## config.mk

```make
export PLATFORM = ihp-sg13g2
export DESIGN_NAME = srsc_channel_scheduler
export DESIGN_NICKNAME = d
export VERILOG_FILES = /design/src/rtl/srsc_pkg.sv /design/src/rtl/srsc_tag_pipe.sv /design/src/rtl/srsc_channel_scheduler.sv
export SDC_FILE = /design/constraint.sdc
export NUM_CORES = 1
export LEC_CHECK = 0
export BUFFER_PORTS_ARGS = -buffer_cell sg13g2_buf_4
export CAP_MARGIN = 20
export CORE_ASPECT_RATIO = 1.1
export CORE_UTILIZATION = 47
export CTS_BUF_LIST = sg13g2_buf_8 sg13g2_buf_16
export DETAILED_ROUTE_END_ITERATION = 16
export PLACE_DENSITY = 0.88
export SLEW_MARGIN = 40
export SYNTH_ARGS = -nofsm -noshare
export SYNTH_HDL_FRONTEND = slang
export SYNTH_SLANG_ARGS = --single-unit
export TNS_END_PERCENT = 10
```

## constraint.sdc

```tcl
create_clock -name clk -period 1.7 [get_ports clk]
set_input_delay 0.34 -clock clk [delete_from_list [all_inputs] [get_ports clk]]
set_output_delay 0.34 -clock clk [all_outputs]
set_load 0.1 [all_outputs]
```

## src/rtl/srsc_pkg.sv

```systemverilog
// srsc_pkg: shared widths, scheduler states and channel indices for the SRSC channel scheduler
package srsc_pkg;
  localparam int DW_DEF = 8;
  localparam int TW_DEF = 10;
  typedef enum logic [1:0] {IDLE, ISSUE, DRAIN, DONE} state_t;
  localparam logic [1:0] CH_R = 2'd0;
  localparam logic [1:0] CH_G = 2'd1;
  localparam logic [1:0] CH_B = 2'd2;
endpackage

```

## src/rtl/srsc_tag_pipe.sv

```systemverilog
// srsc_tag_pipe: LAT-deep shift register of {valid, ch} tracking products inside the shared multiplier
// Ports: clk, rst (async, active-high), clear (sync flush), push_valid/push_ch (tag entering with the
//        operands), pop_valid/pop_ch (tag aligned with mul_result)
module srsc_tag_pipe #(
  parameter int LAT = 1
) (
  input  logic       clk,
  input  logic       rst,
  input  logic       clear,
  input  logic       push_valid,
  input  logic [1:0] push_ch,
  output logic       pop_valid,
  output logic [1:0] pop_ch
);
  logic [LAT-1:0][2:0] pipe_q, pipe_d;
  logic [LAT:0][2:0]   taps;
  // taps[0] is the incoming tag, taps[i] is stage i-1, so a one-slot shift is taps[LAT-1:0]
  assign taps = {pipe_q, push_valid, push_ch};
  assign {pop_valid, pop_ch} = pipe_q[LAT-1];
  always_comb pipe_d = clear ? '0 : taps[LAT-1:0];
  always_ff @(posedge clk or posedge rst)
    if (rst) pipe_q <= '0;
    else pipe_q <= pipe_d;
endmodule

```

## src/rtl/srsc_channel_scheduler.sv

```systemverilog
// srsc_channel_scheduler: time-multiplexes one shared SRSC multiplier across the R, G, B channels of a pixel
// Ports: clk, rst (async, active-high), clear (sync abort); in_* pixel input with in_valid/in_ready;
//        mul_a/mul_b operands to and mul_result from the shared multiplier; out_r/g/b results with
//        out_valid/out_ready; busy high whenever not IDLE
module srsc_channel_scheduler
  import srsc_pkg::*;
#(
  parameter int MUL_LATENCY = 1,
  parameter int DW = DW_DEF,
  parameter int TW = TW_DEF
) (
  input  logic          clk,
  input  logic          rst,
  input  logic          clear,
  input  logic          in_valid,
  output logic          in_ready,
  input  logic [DW-1:0] in_diff_r,
  input  logic [DW-1:0] in_diff_g,
  input  logic [DW-1:0] in_diff_b,
  input  logic [TW-1:0] in_inv_t,
  output logic [DW-1:0] mul_a,
  output logic [TW-1:0] mul_b,
  input  logic [DW-1:0] mul_result,
  output logic          out_valid,
  input  logic          out_ready,
  output logic [DW-1:0] out_r,
  output logic [DW-1:0] out_g,
  output logic [DW-1:0] out_b,
  output logic          busy
);
  state_t        state_q, state_d;
  logic [1:0]    ch_cnt_q, ch_cnt_d;
  logic [DW-1:0] diff_r_q, diff_r_d, diff_g_q, diff_g_d, diff_b_q, diff_b_d;
  logic [TW-1:0] inv_t_q, inv_t_d;
  logic [DW-1:0] out_r_q, out_r_d, out_g_q, out_g_d, out_b_q, out_b_d;
  logic          issue, pop_valid, take;
  logic [1:0]    pop_ch;
  srsc_tag_pipe #(.LAT(MUL_LATENCY)) u_tag_pipe (
    .clk       (clk),
    .rst       (rst),
    .clear     (clear),
    .push_valid(issue),
    .push_ch   (ch_cnt_q),
    .pop_valid (pop_valid),
    .pop_ch    (pop_ch)
  );
  assign out_r = out_r_q;
  assign out_g = out_g_q;
  assign out_b = out_b_q;
  assign busy  = state_q != IDLE;
  always_comb begin
    state_d   = state_q;
    ch_cnt_d  = ch_cnt_q;
    diff_r_d  = diff_r_q;
    diff_g_d  = diff_g_q;
    diff_b_d  = diff_b_q;
    inv_t_d   = inv_t_q;
    issue     = state_q == ISSUE;
    out_valid = !clear && state_q == DONE;
    // DONE hands off to the next pixel in the same cycle the result is taken
    in_ready  = !clear && (state_q == IDLE || (state_q == DONE && out_ready));
    take      = in_valid && in_ready;
    mul_a     = !issue ? '0 : ch_cnt_q == CH_R ? diff_r_q : ch_cnt_q == CH_G ? diff_g_q : diff_b_q;
    mul_b     = issue ? inv_t_q : '0;
    out_r_d   = (pop_valid && pop_ch == CH_R) ? mul_result : out_r_q;
    out_g_d   = (pop_valid && pop_ch == CH_G) ? mul_result : out_g_q;
    out_b_d   = (pop_valid && pop_ch == CH_B) ? mul_result : out_b_q;
    if (take) begin
      diff_r_d = in_diff_r;
      diff_g_d = in_diff_g;
      diff_b_d = in_diff_b;
      inv_t_d  = in_inv_t;
      ch_cnt_d = CH_R;
    end
    case (state_q)
      IDLE:    state_d = take ? ISSUE : IDLE;
      ISSUE: begin
        ch_cnt_d = ch_cnt_q + 2'd1;
        state_d  = ch_cnt_q == CH_B ? DRAIN : ISSUE;
      end
      DRAIN:   state_d = (pop_valid && pop_ch == CH_B) ? DONE : DRAIN;
      default: state_d = take ? ISSUE : out_ready ? IDLE : DONE;
    endcase
    if (clear) state_d = IDLE;
  end
  always_ff @(posedge clk or posedge rst)
    if (rst) begin
      state_q  <= IDLE;
      ch_cnt_q <= '0;
      diff_r_q <= '0;
      diff_g_q <= '0;
      diff_b_q <= '0;
      inv_t_q  <= '0;
      out_r_q  <= '0;
      out_g_q  <= '0;
      out_b_q  <= '0;
    end else begin
      state_q  <= state_d;
      ch_cnt_q <= ch_cnt_d;
      diff_r_q <= diff_r_d;
      diff_g_q <= diff_g_d;
      diff_b_q <= diff_b_d;
      inv_t_q  <= inv_t_d;
      out_r_q  <= out_r_d;
      out_g_q  <= out_g_d;
      out_b_q  <= out_b_d;
    end
endmodule

```

After elaboration in Yosys (flattened, before gate mapping)
Index checks and enable logic that the tools add are counted.
{ "op_classes": {"n_addsub": 1, "eq_ne": 7, "muxes": 14, "n_reduce_logical": 14} }
{ "ops": {"columns": ["op", "n"], "rows": [
  ["$mux W8", 3],
  ["$mux W2", 6],
  ["$mux W10", 1],
  ["$eq A2 B2 Y1 const B", 4],
  ["$logic_and A1 B1 Y1", 7],
  ["$eq A2 B1 Y1 const B", 3],
  ["$logic_not A2 Y1", 3],
  ["$pmux W2 S3", 1],
  ["$reduce_bool A2 Y1", 2],
  ["$mux W3", 1],
  ["$add A2 B1 Y2 const B", 1],
  ["$mux W1", 2],
  ["$logic_not A1 Y1", 1],
  ["$logic_or A1 B1 Y1", 1]
]} }
{ "totals": {"regBits": 65, "input_bits": 47} }

Logic depth before layout (Yosys ltp)
Gate-level depths: netlist of the first run.
{ "depth": {"depth_word": 8, "depth_mapped": 6, "mapped_depth_nobuf": 3} }

By module
From an unflattened synthesis of the first run, not the netlist that was laid out.
{ "unflattened": {"cells_unflattened": 218, "area_unflattened_um2": 5221.8} }
{ "by_module_without_submodules": {"columns": ["mod", "n_inst", "cells_each", "area_per_inst_um2", "seq_area_each_um2"], "rows": [
  ["srsc_channel_scheduler", 1, 211, 5042.2, 3037.3],
  ["srsc_tag_pipe", 1, 7, 179.6, 147.0]
]} }

Worst setup path after synthesis of the first run
Ideal clock, no wire load.
{ "synth_timing": {"path_type": "register to output", "start": "register ch_cnt_q[0]", "end": "output port mul_a[2]", "arrival_ns": 1.484, "required_ns": 1.360, "path_slack_ns": -0.124, "path_stages_with_launch": 5, "n_path_buf": 1, "cell_sequence": "dfrbpq_1 > buf_1 > mux2_1 > nor2_1 > nor3_1"} }
{ "synth_between": {"elab_chain_len": 4, "word_cells_on_any_way": 5} }
{ "synth_rtl": {"columns": ["item", "line", "rtl"], "rows": [
  ["start, declared", "srsc_channel_scheduler.sv:32", "logic [1:0] ch_cnt_q, ch_cnt_d;"],
  ["start signal, assigned", "srsc_channel_scheduler.sv:99", "ch_cnt_q <= ch_cnt_d;"],
  ["$eq A2 B1 Y1", "srsc_channel_scheduler.sv:63", "mul_a = !issue ? '0 : ch_cnt_q == CH_R ? diff_r_q : ch_cnt_q == CH_G ? diff_g_q : diff_b_q;"],
  ["$mux W8", "srsc_channel_scheduler.sv:63", null],
  ["$mux W8 (*) (2 in series)", "srsc_channel_scheduler.sv:63", null],
  ["end, declared", "srsc_channel_scheduler.sv:21", "output logic [DW-1:0] mul_a,"]
]} }
Mark *: on every way between the ends. The rest lies on a longest branch, timed or not.

Worst setup path after layout of the first run
{ "layout_timing": {"start": "register ch_cnt_q[0]", "end": "output port mul_a[7]"} }
The elaborated chain is that of the path after synthesis.

==> results of run 1 <==
-- layout by cell type, fill, tap and decap left out, types with 2 or more instances in the layout --
| cell | Yosys | routed |
|---|---|---|
| a21oi_1 | 3 | 3 |
| and2_1 | 11 | 11 |
| buf_1 | 7 | 24 |
| buf_16 | 3 | 16 |
| buf_2 | 0 | 3 |
| buf_4 | 1 | 91 |
| dfrbpq_1 | 65 | 65 |
| inv_1 | 4 | 19 |
| mux2_1 | 61 | 61 |
| mux2_2 | 5 | 5 |
| nand2_1 | 3 | 3 |
| nand2b_1 | 3 | 3 |
| nand3b_1 | 2 | 2 |
| nor2_1 | 12 | 12 |
| nor2b_1 | 13 | 13 |
| nor3_1 | 9 | 8 |
| nor3_2 | 1 | 2 |
| o21ai_1 | 3 | 3 |
-- report_power, final --
part,total (mW),switching (mW),internal [mW]
clock network,1.98,0.552,1.43
registers,3.09,0.223,2.87
logic,2.79,1.83,0.967
-- logic make-up (layout without fill, tap and decap cells) --
kind of cell | after synthesis | in the layout
mux | 66 | 66
flops | 65 | 65
simple gates | 57 | 57
buf+inv | 17 | 154
compound gates | 10 | 10
-- how the worst min path moves through the flow --
stage	end	startpoint	cells after the start
finish	inv_t_q[7]	in_inv_t[7]	2
global placement	inv_t_q[2]	inv_t_q[2]	1
global route	diff_g_q[0]	in_diff_g[0]	2
floorplan	inv_t_q[0]	inv_t_q[0]	1
detailed placement	inv_t_q[7]	inv_t_q[7]	1
CTS	diff_g_q[0]	in_diff_g[0]	2
-- area by class of cell --
type,count,area (sq um)
inverters,4,21.8
flip-flops and latches,65,3180
clock buffers,17,749
clock inverters,15,81.6
repair buffers,118,1520
multi-input cells,133,1830
fillers,472,3610
-- layer usage --
metal | up-vias | global-route usage, % | part of all wire [%]
Metal5 | - | 0 | 0
Metal3 | 18 | 10.9 | 43
Metal4 | 0 | 0.159 | 1.1
Metal1 | 1060 | - | -
Metal2 | 833 | 17.7 | 56
-- what timing repair did --
action | in CTS | in global routing
hold endpoints to repair | 0 | 0
gates resized for setup | 0 | 1
setup endpoints to repair | 0 | 1
-- critical path: cells and delay by family, from the launching register on --
kind                   cells  cell delay (ns)
buffers and inverters      2             0.41
muxes                      1             0.13
DFF                        1             0.23
and+or+nand+nor            2             0.17
-- sequential cells by signal, summed over array words and instances (netlist names) --
name,flops
out_g,8
ch_cnt_q,2
u_tag_pipe.pipe_q,3
out_r,8
out_b,8
inv_t_q,10
state_q,2
diff_b_q,8
diff_g_q,8
diff_r_q,8
-- through the flow --
| stage | instance area [sq um] | utilization, % |
|---|---|---|
| 2_1_floorplan | 5290 | - |
| 3_3_place_gp | 6560 | 59.6 |
| 3_5_place_dp | 6560 | 59.6 |
| 4_1_cts | 7390 | 67.2 |
| 5_1_grt | 7390 | 67.2 |
| 6_report | 7390 | 67.2 |
==> summary.md, run 1 <==
| Metric | Value |
|---|---|
| Peak VDD IR | between 10,000 and 15,000 uV |
| Synth Net Count | between 200 and 300 |
| Clk Latency, worst-skew pair | just under 0.3 ns |
| RSZ-0062 raised after global routing | false |
| XOR/XNOR Fraction of Synth Area | 0% |
| N_diodes | 0 |
| Setup WS post-layout | roughly 0.13 ns |
| Initial DRC Count | 96 |
| Largest net degree at the start of global routing | 17 |
| CTS sink count | 65 |
| Drt wl/cell | 27.4 um |
| Core ar. | between 10,000 and 15,000 sq um |
| Setup crit end | mul_a[7] |
| Leak | about 300 nW |
| Flops & latches, synth | 65 |
| Residual DRC count | 0 |
| Worst Clk Skew | 0.00240 ns |
| Post-route antenna net violation count | 0 |
| Placed Instances | 320 |
| Sequential element share of the synthesized area | approximately 60% |
| H-Tree Depth | 4 |
| WP data required | about 1.4 ns |
| R2R Path End | diff_g_q[4] |
| MaxCap Viol Count | 0 |
| Synth warnings | 1 |
| Routed WL | slightly below 10 mm |
| Floorplan row count | 29 |
| Share of layout cells above drive strength 1 | approximately 34% |
| CP max stage delay | 0.23 ns |
| Worst-path clk slew | around 0.030 ns |
| Main combinational cell family by area after synthesis | multiplexers |
| Final setup viols | 0 |
| Final #Nets | 386 |
| Total Power | around 7.9 mW |
| Metal3 WL | ~4.2 mm |
| Tmin final | roughly 1.6 ns |
| Synth area leader | dfrbpq_1 |
| Die area | 19,900 sq um |
| Hold-fix buffers, CTS | 0 |
| Mux share of post-synthesis cell area | 22.9% |
| Max-fanout violation count | 1 |
| Post CTS Setup Buffer Count | 0 |
| Worst slew pin tran | between 0.5 and 0.6 ns |
| Root Buffer | buf_8 |
| Ys flop type | dfrbpq_1 |
| Most common cell in the netlist | dfrbpq_1 |
| CTS tree | built |
| Initial Utilization | about half |
| CTS buffer count | 17 |
| Outcome | complete, but fails checks |
| Fraction of the mapped netlist area in compound gates | roughly 2.0% |
| Kind of end point of the critical path | output port |
| Fraction of the mapped netlist area in simple logic gates | under 10% |
| Place WS | 0.369 ns |
| Tap cells | 0 |
| GRT Total Usage | 7.01% |
| Hold slack | about 0.24 ns |
| Worst R2R Start | state_q[1] |
| Detail-routed via count per cell | roughly 5.4 |
| Syn_area_per_cell | roughly 25 sq um |
| Crit path from | ch_cnt_q[0] |
| Routability cong. | approximately 0.49 |
| Failing checks | max-fanout violations |
| Slowest cell on crit path | dfrbpq_1 |
| Clk buf depth | 2 |
| Pwr/cell area | between 1000 and 1500 nW/um^2 |
| Global route overflow | 0 |
| Slew HR | 78.9% |
| Routed via count | ~1,900 |
| Post-synth top area share | between 60% and 70% |
| Worst path arrival time | approximately 1.2 ns |
| CP cell instances | buf_2 > mux2_1 > nor2_1 > nor3_1 > buf_4 |
| Hold/Removal Path Class | input port to flip-flop |
| Top post-synthesis cells by count | dfrbpq_1, mux2_1, nor2b_1 |
| Startpoint types | flip-flop |
| Flop2flop setup slack | 0.41 ns |
| Cell count of the worst reg-to-reg path | 5 |
| IO Pins | between 90 and 100 |
| Detailed placement HPWL | roughly 7.7 mm |
| Metal2 Wirelength | roughly 5.4 mm |
| Number of port buffers | between 90 and 100 |
| DRT Pass-1 Iters | 4 |
| Die height | 146 um |
| Non-Filler Instances | 352 |
| Area delta synth->final | 40.0% |
| Slew Limit Fails | 0 |
| Vias in the first global route | 2,180 |
| Setup TNS Final | 0 ns |
| CP Class | flip-flop to output port |
| Fin crit share | just over 90% |
| Synthesized area | ~5300 sq um |
| Highest Clock Rate | around 0.64 GHz |
| Chip Width | 136 um |
| Initial antenna violation count | 0 |
| Worst-path fanout max | 8 |
| First-pass GRT wire length | between 15 and 20 mm |
| Final hold violations | 0 |
| Metal4 Routed Length | ~110 um |
| Largest cells by area after synthesis | dfrbpq_1, mux2_1, buf_16 |
| Post-Syn Instances | between 200 and 250 |
| Yosys cell types | 25 |
Note: power is estimated with default switching activity, not from simulation.
==> inputs of run 2 (changes only) <==
ABC_AREA = 1   (was default)
PLACE_DENSITY = 0.89   (was 0.88)
==> summary.md, run 2 <==
| Metric | Value |
|---|---|
| Non-Filler Instances | 460 (+31%) |
| Placed Instances | 428 (+34%) |
| Pwr/cell area | 983 nW/um^2 (-7.6%) |
| Failing checks | max-fanout violations |
| CTS buffer count | 17 (unchanged) |
| Metal4 Routed Length | 307 um (+180%) |
| Tmin final | 1.61 ns (+0.0471 ns) |
| GRT Total Usage | 7.88% (+0.86 points) |
| H-Tree Depth | 4 (unchanged) |
| Mux share of post-synthesis cell area | 0% (-23 points) |
| Final setup viols | 0 (unchanged) |
| Global route overflow | 0 (unchanged) |
| Worst R2R Start | state_q[1] |
| IO Pins | 92 (unchanged) |
| CP Class | flip-flop to output port |
| MaxCap Viol Count | 0 (unchanged) |
| Max-fanout violation count | 1 (unchanged) |
| Final #Nets | 494 (+28%) |
| Highest Clock Rate | 0.620 GHz (-2.9%) |
| Final hold violations | 0 (unchanged) |
| Initial DRC Count | 157 (+64%) |
| Hold path depth | 2 (unchanged) |
| Finished Cell Area | 7480 sq um (+1.1%) |
| Flops & latches, synth | 65 (unchanged) |
| Largest net degree at the start of global routing | 17 (unchanged) |
| Core ar. | 10,600 sq um (-3.4%) |
| Startpoint types | flip-flop |
| Most common cell in the netlist | nand2_1 |
| Worst-path clk slew | 0.03 ns (about the same) |
| Fin crit share | 94.8% (+2.8 points) |
| Initial antenna violation count | 0 (unchanged) |
| DRT Pass-1 Iters | 4 (unchanged) |
| Synthesized area | 5240 sq um (-0.72%) |
| Crit path from | ch_cnt_q[0] |
| Max FFs per register | 10 (unchanged) |
| Fraction of the mapped netlist area in simple logic gates | 16.2% (+6.5 points) |
| Residual DRC count | 0 (unchanged) |
| Routed WL | 11.0 mm (+14%) |
| Worst hold start | clear |
| Post-Syn Instances | 318 (+48%) |
| Yosys cell types | 18 (-28%) |
| Clk Latency, worst-skew pair | 0.29 ns (about the same) |
| RSZ-0062 raised after global routing | true |
| Detailed placement HPWL | 8.60 mm (+11%) |
| Synth warnings | 1 (unchanged) |
| Top post-synthesis cells by count | nand2_1, dfrbpq_1, inv_1, o21ai_1, nor2_1 |
| Tap cells | 0 (unchanged) |
| Fillers | 477 (+1.1%) |
| Largest Register | inv_t_q |
| CTS sink count | 65 (unchanged) |
| Die area | 19,800 sq um (-0.54%) |
| Number of port buffers | 91 (unchanged) |
| Ys flop type | dfrbpq_1 |
| Routability cong. | 0.552 (+12%) |
| Synth Net Count | 365 (+39%) |
| Kind of end point of the critical path | output port |
| Die height | 146 um (-0.28%) |
| Largest cells by area after synthesis | dfrbpq_1, nand2_1, o21ai_1 |
| Share of layout cells above drive strength 1 | 27.0% (-7.4 points) |
| Post-synth top area share | 60.8% (+0.44 points) |
| Post-route antenna net violation count | 0 (unchanged) |
| XOR/XNOR Fraction of Synth Area | 0% (unchanged) |
| CTS tree | built |
| First-pass GRT wire length | 17.2 mm (+13%) |
| Slew HR | 90.7% (+12 points) |
| N_diodes | 0 (unchanged) |
| Dpl cell area | 6620 sq um (+0.91%) |
| Chip Width | 136 um (-0.27%) |
| Worst Clk Skew | 0.00470 ns (+0.00230 ns) |
| Hold-fix buffers, CTS | 0 (unchanged) |
| Synth area leader | dfrbpq_1 |
| Sequential element share of the synthesized area | 60.8% (+0.44 points) |
| Outcome | complete, but fails checks |
| Worst-path fanout max | 8 (unchanged) |
| Peak VDD IR | 11,600 uV (-2.1%) |
| Fraction of the mapped netlist area in compound gates | 13.8% (+12 points) |
| Routed via count | 2,527 (+32%) |
| Vias in the first global route | 2,615 (+20%) |
| Initial Utilization | 49.4% (+1.4 points) |
| Leak | 267 nW (-12%) |
| Hold/Removal Path Class | input port to flip-flop |
| Total Power | 7.35 mW (-6.6%) |
| Root Buffer | buf_8 |
| Commonest cells after routing, fill and taps aside | buf_4, nand2_1, dfrbpq_1 |
| Setup TNS Final | 0 ns (unchanged) |
| Cell count of the worst reg-to-reg path | 9 (+4) |
| Worst path arrival time | 1.27 ns (+0.04 ns) |
| Commonest non-fill, non-tap cell in the layout | buf_4 |
| Metal2 Wirelength | 5.76 mm (+7.1%) |
| Drt wl/cell | 23.8 um (-13%) |
| Clk buf depth | 2 (unchanged) |
| WP data required | 1.36 ns (about the same) |
| Syn_area_per_cell | 16.5 sq um (-33%) |
| Worst slew pin tran | 0.233 ns (-0.296 ns) |
| Main combinational cell family by area after synthesis | simple AND/OR/NAND/NOR gates |
| Detail-routed via count per cell | 5.49 (+1.2%) |
| Floorplan row count | 28 (-3.4%) |
| Metal3 WL | 4.88 mm (+18%) |
| Slew Limit Fails | 0 (unchanged) |
| Area delta synth->final | 42.6% |
## run 2: path summary, 6_finish.rpt
check | to | slack (ns)
min in group asynchronous | out_g[1] | 0.37
worst max-delay path | mul_a[4] | 0.09
max in group asynchronous | diff_b_q[7] | 0.85
worst min-delay path | u_tag_pipe.pipe_q[1] | 0.21
worst min register to register | inv_t_q[1] | 0.29
worst max register to register | inv_t_q[6] | 0.50
## run 2: layer usage
layer   vias up  part of all wire, %  track usage (%)
Metal5        -                    0                0
Metal1     1333                    -                -
Metal4        0                  2.8            0.250
Metal2     1142                   53             20.0
Metal3       52                   45             12.0
## run 2: power breakdown
| group | switching [mW] | internal [mW] | total, mW |
|---|---|---|---|
| clock | 0.552 | 1.43 | 1.98 |
| combinational | 1.73 | 0.652 | 2.38 |
| sequential | 0.208 | 2.78 | 2.98 |
## run 2: per-stage QoR
stage | hold slack (ns) | utilization (%) | worst slack [ns]
detailed placement | 0.281 | 62.3 | 0.256
global route | 0.197 | 70.4 | -0.00930
floorplan | 0.265 | - | 0.0145
CTS | 0.202 | 70.2 | 0.0376
global placement | 0.278 | 62.3 | 0.349
finish | 0.211 | 70.4 | 0.0878
## run 2: what timing repair did
action / 4_1_cts / 5_1_grt
gates cloned: 0 / 0
endpoints found under the hold margin: 0 / 0
endpoints found under the setup margin: 7 / 10
resized for setup: 2 / 5
setup buffers: 0 / 0
pin swaps: 0 / 0
## run 2: final cells by class
cell class	instances	area, sq um	area share [%]
Multi-Input combinational cell	187	1580	21.1
Clock inverter	15	81.6	1.09
Clock buffer	17	749	10.0
Sequential cell	65	3180	42.6
Inverter	52	288	3.86
Timing Repair Buffer	124	1590	21.3
## run 2: worst max-delay path, stage by stage, from the launching register on
cell and delay, ns:
dfrbpq_1 0.20, inv_1 0.09, nor2_1 0.10, buf_2 0.16, a22oi_1 0.10, a21oi_1 0.14
buf_4 0.21
## run 2: logic make-up (layout without fill, tap and decap cells)
family,count (synthesis),after routing
buffers and inverters,66,208
flip-flops,65,65
AND/OR/NAND/NOR,109,109
AO/OA/AOI/OAI,78,78
==> inputs of run 3 (changes only) <==
CORE_UTILIZATION = 55   (was 47)
PLACE_DENSITY = 0.95   (was 0.89)
clock period = 1.95 ns   (was 1.7 ns; I/O delays follow)
==> summary.md, run 3 (synthesis gave the netlist of run 2 again) <==
| Metric | Value |
|---|---|
| Routed via count | 2,683 (+6.2%) |
| Hold/Removal Path Class | input port to flip-flop |
| Die height | 137 um (-5.7%) |
| Slew Limit Fails | 0 (unchanged) |
| Final hold violations | 0 (unchanged) |
| Initial antenna violation count | 0 (unchanged) |
| Total Power | 6.44 mW (-12%) |
| Worst slew pin tran | 0.280 ns (+0.0476 ns) |
| Max FFs per register | 10 (unchanged) |
| Initial Utilization | 57.6% (+8.2 points) |
| Clk buf depth | 2 (unchanged) |
| Comb power frac | 32.4% (about the same) |
| DRT Pass-1 Iters | 4 (unchanged) |
| Detailed placement HPWL | 8.71 mm (+1.3%) |
| Fillers | 318 (-33%) |
| Worst Clk Skew | 0.00450 ns (-0.000194 ns) |
| Psw | 2.21 mW (-11%) |
| Global route overflow | 0 (unchanged) |
| Pwr/cell area | 863 nW/um^2 (-12%) |
| Leak | 181 nW (-32%) |
| Slew HR | 88.8% (-1.9 points) |
| Post CTS Setup Buffer Count | 0 (unchanged) |
| Detail-routed via count per cell | 5.79 (+5.5%) |
| Final setup viols | 0 (unchanged) |
| Peak VDD IR | 12,900 uV (+11%) |
| CP Class | flip-flop to output port |
| WP data required | 1.56 ns (+0.20 ns) |
| Hold path depth | 2 (unchanged) |
| Die area | 17,600 sq um (-11%) |
| MaxCap Viol Count | 0 (unchanged) |
| Floorplan row count | 26 (-7.1%) |
| Outcome | complete, but fails checks |
| Worst Hold Endpoint | u_tag_pipe.pipe_q[1] |
| Tmin final | between 1.5 and 2 ns |
| Flop2flop setup slack | 0.69 ns (+0.19 ns) |
| Routed WL | 11.8 mm (+8.2%) |
| Tap cells | 0 (unchanged) |
| First-pass GRT wire length | 18.8 mm (+9.0%) |
| Worst-path fanout max | 8 (unchanged) |
| CTS sink count | 65 (unchanged) |
| Initial DRC Count | 286 (+82%) |
| Commonest cells after routing, fill and taps aside | buf_4, nand2_1, inv_1, dfrbpq_1, o21ai_1 |
| Switching portion of total power | 34.4% (+0.50 points) |
| Drt wl/cell | 25.6 um (+7.5%) |
| Core ar. | 9100 sq um (-14%) |
| Worst-path clk slew | 0.03 ns (about the same) |
| Cell count of the worst reg-to-reg path | 6 (-3) |
| Highest Clock Rate | around 0.57 GHz |
| Startpoint types | flip-flop |
| Share of layout cells above drive strength 1 | 25.7% (-1.3 points) |
| Final #Nets | 497 (+0.61%) |
| Max-fanout violation count | 1 (unchanged) |
| CP cell instances | inv_2 > nor2_1 > inv_1 > buf_1 > a21oi_1 > buf_4 |
| Clock share of power | 27.0% (about the same) |
| Routability cong. | 0.546 (-1.2%) |
| Number of port buffers | 91 (unchanged) |
| Crit path from | state_q[0] |
| CP max stage delay | 0.23 ns (+0.02 ns) |
| Worst R2R Start | state_q[0] |
| Clk Latency, worst-skew pair | 0.29 ns (about the same) |
| CTS tree | built |
| Largest Register | inv_t_q |
| Slowest cell on crit path | dfrbpq_1 |
| R2R Path End | diff_b_q[2] |
| Area delta synth->final | 42.4% |
| GRT Total Usage | 9.78% (+1.9 points) |
| Commonest non-fill, non-tap cell in the layout | buf_4 |
| Chip Width | 128 um (-5.6%) |
| Worst hold start | clear |
| Fin crit share | 90.3% |
| CTS buffer count | 17 (unchanged) |
| Worst path arrival time | 1.37 ns (+0.10 ns) |
| Failing checks | max-fanout violations |
| Cell internal pwr | 4.23 mW (-13%) |
| Sequential share of power | 40.5% (about the same) |
| IO Pins | 92 (unchanged) |
| N_diodes | 0 (unchanged) |
| Root Buffer | buf_8 |
| Largest net degree at the start of global routing | 17 (unchanged) |
| Residual DRC count | 0 (unchanged) |
| RSZ-0062 raised after global routing | false |
| H-Tree Depth | 4 (unchanged) |
| Kind of end point of the critical path | output port |
| Post-route antenna net violation count | 0 (unchanged) |
| Setup TNS Final | 0 ns (unchanged) |
| Vias in the first global route | 2,648 (+1.3%) |
## run 3: repair_timing
action,4_1_cts,5_1_grt
gates resized for setup,0,1
setup endpoints to repair,0,1
hold buffers,0,0
## run 3: power groups by stage
| stage | registers (mW) | logic [mW] | clock network (mW) |
|---|---|---|---|
| 6_report | 2.61 | 2.09 | 1.74 |
| 5_1_grt | 2.65 | 2.19 | 1.83 |
| 4_1_cts | 2.61 | 2.09 | 1.76 |
| 3_5_place_dp | 2.61 | 2.06 | 0 |
| 3_3_place_gp | 2.60 | 2.01 | 0 |
| 2_1_floorplan | 3.36 | 0.696 | 0 |
## run 3: how the worst max path moves through the flow
| stage | slack [ns] | depth (start not counted) | end |
|---|---|---|---|
| after floorplan | 0.21 | 1 | ch_cnt_q[0] |
| after global placement | 0.54 | 7 | diff_b_q[2] |
| after detailed placement | 0.51 | 6 | mul_a[7] |
| after CTS | 0.13 | 5 | mul_a[7] |
| after global routing | 0.004 | 6 | mul_a[4] |
| final | 0.19 | 6 | mul_a[2] |
## run 3: critical path: cells and delay by family (launching register included)
family / cells / cell delay, ns
buf+inv: 4 / 0.60
flops: 1 / 0.23
simple gates: 1 / 0.13
compound gates: 1 / 0.12
## run 3: stage by stage
stage               instance area, sq um  instances  worst slack [ns]  util [%]  hold slack, ns
floorplan                           5240        318             0.215         -           0.265
global route                        7460        463           0.00414      82.0           0.244
global placement                    6630        431             0.542      72.8           0.277
detailed placement                  6630        431             0.505      72.8           0.283
CTS                                 7460        463             0.129      81.9           0.249
finish                              7460        463             0.189      82.0           0.260
## run 3: final cells by class
cell class / count / area (sq um) / area share [%]
clock inverter: 15 / 81.6 / 1.09
inverter: 52 / 287 / 3.84
sequential: 65 / 3180 / 42.7
timing repair buffer: 127 / 1590 / 21.3
multi-input combinational: 187 / 1570 / 21.1
clock buffer: 17 / 749 / 10.0
## run 3: routing by layer
layer	routed length, um	global-route usage [%]	vias to the layer above
Metal1	-	-	1335
Metal2	6460	26.5	1249
Metal3	4900	13.8	97
Metal4	467	0	2
Metal5	14	0	-
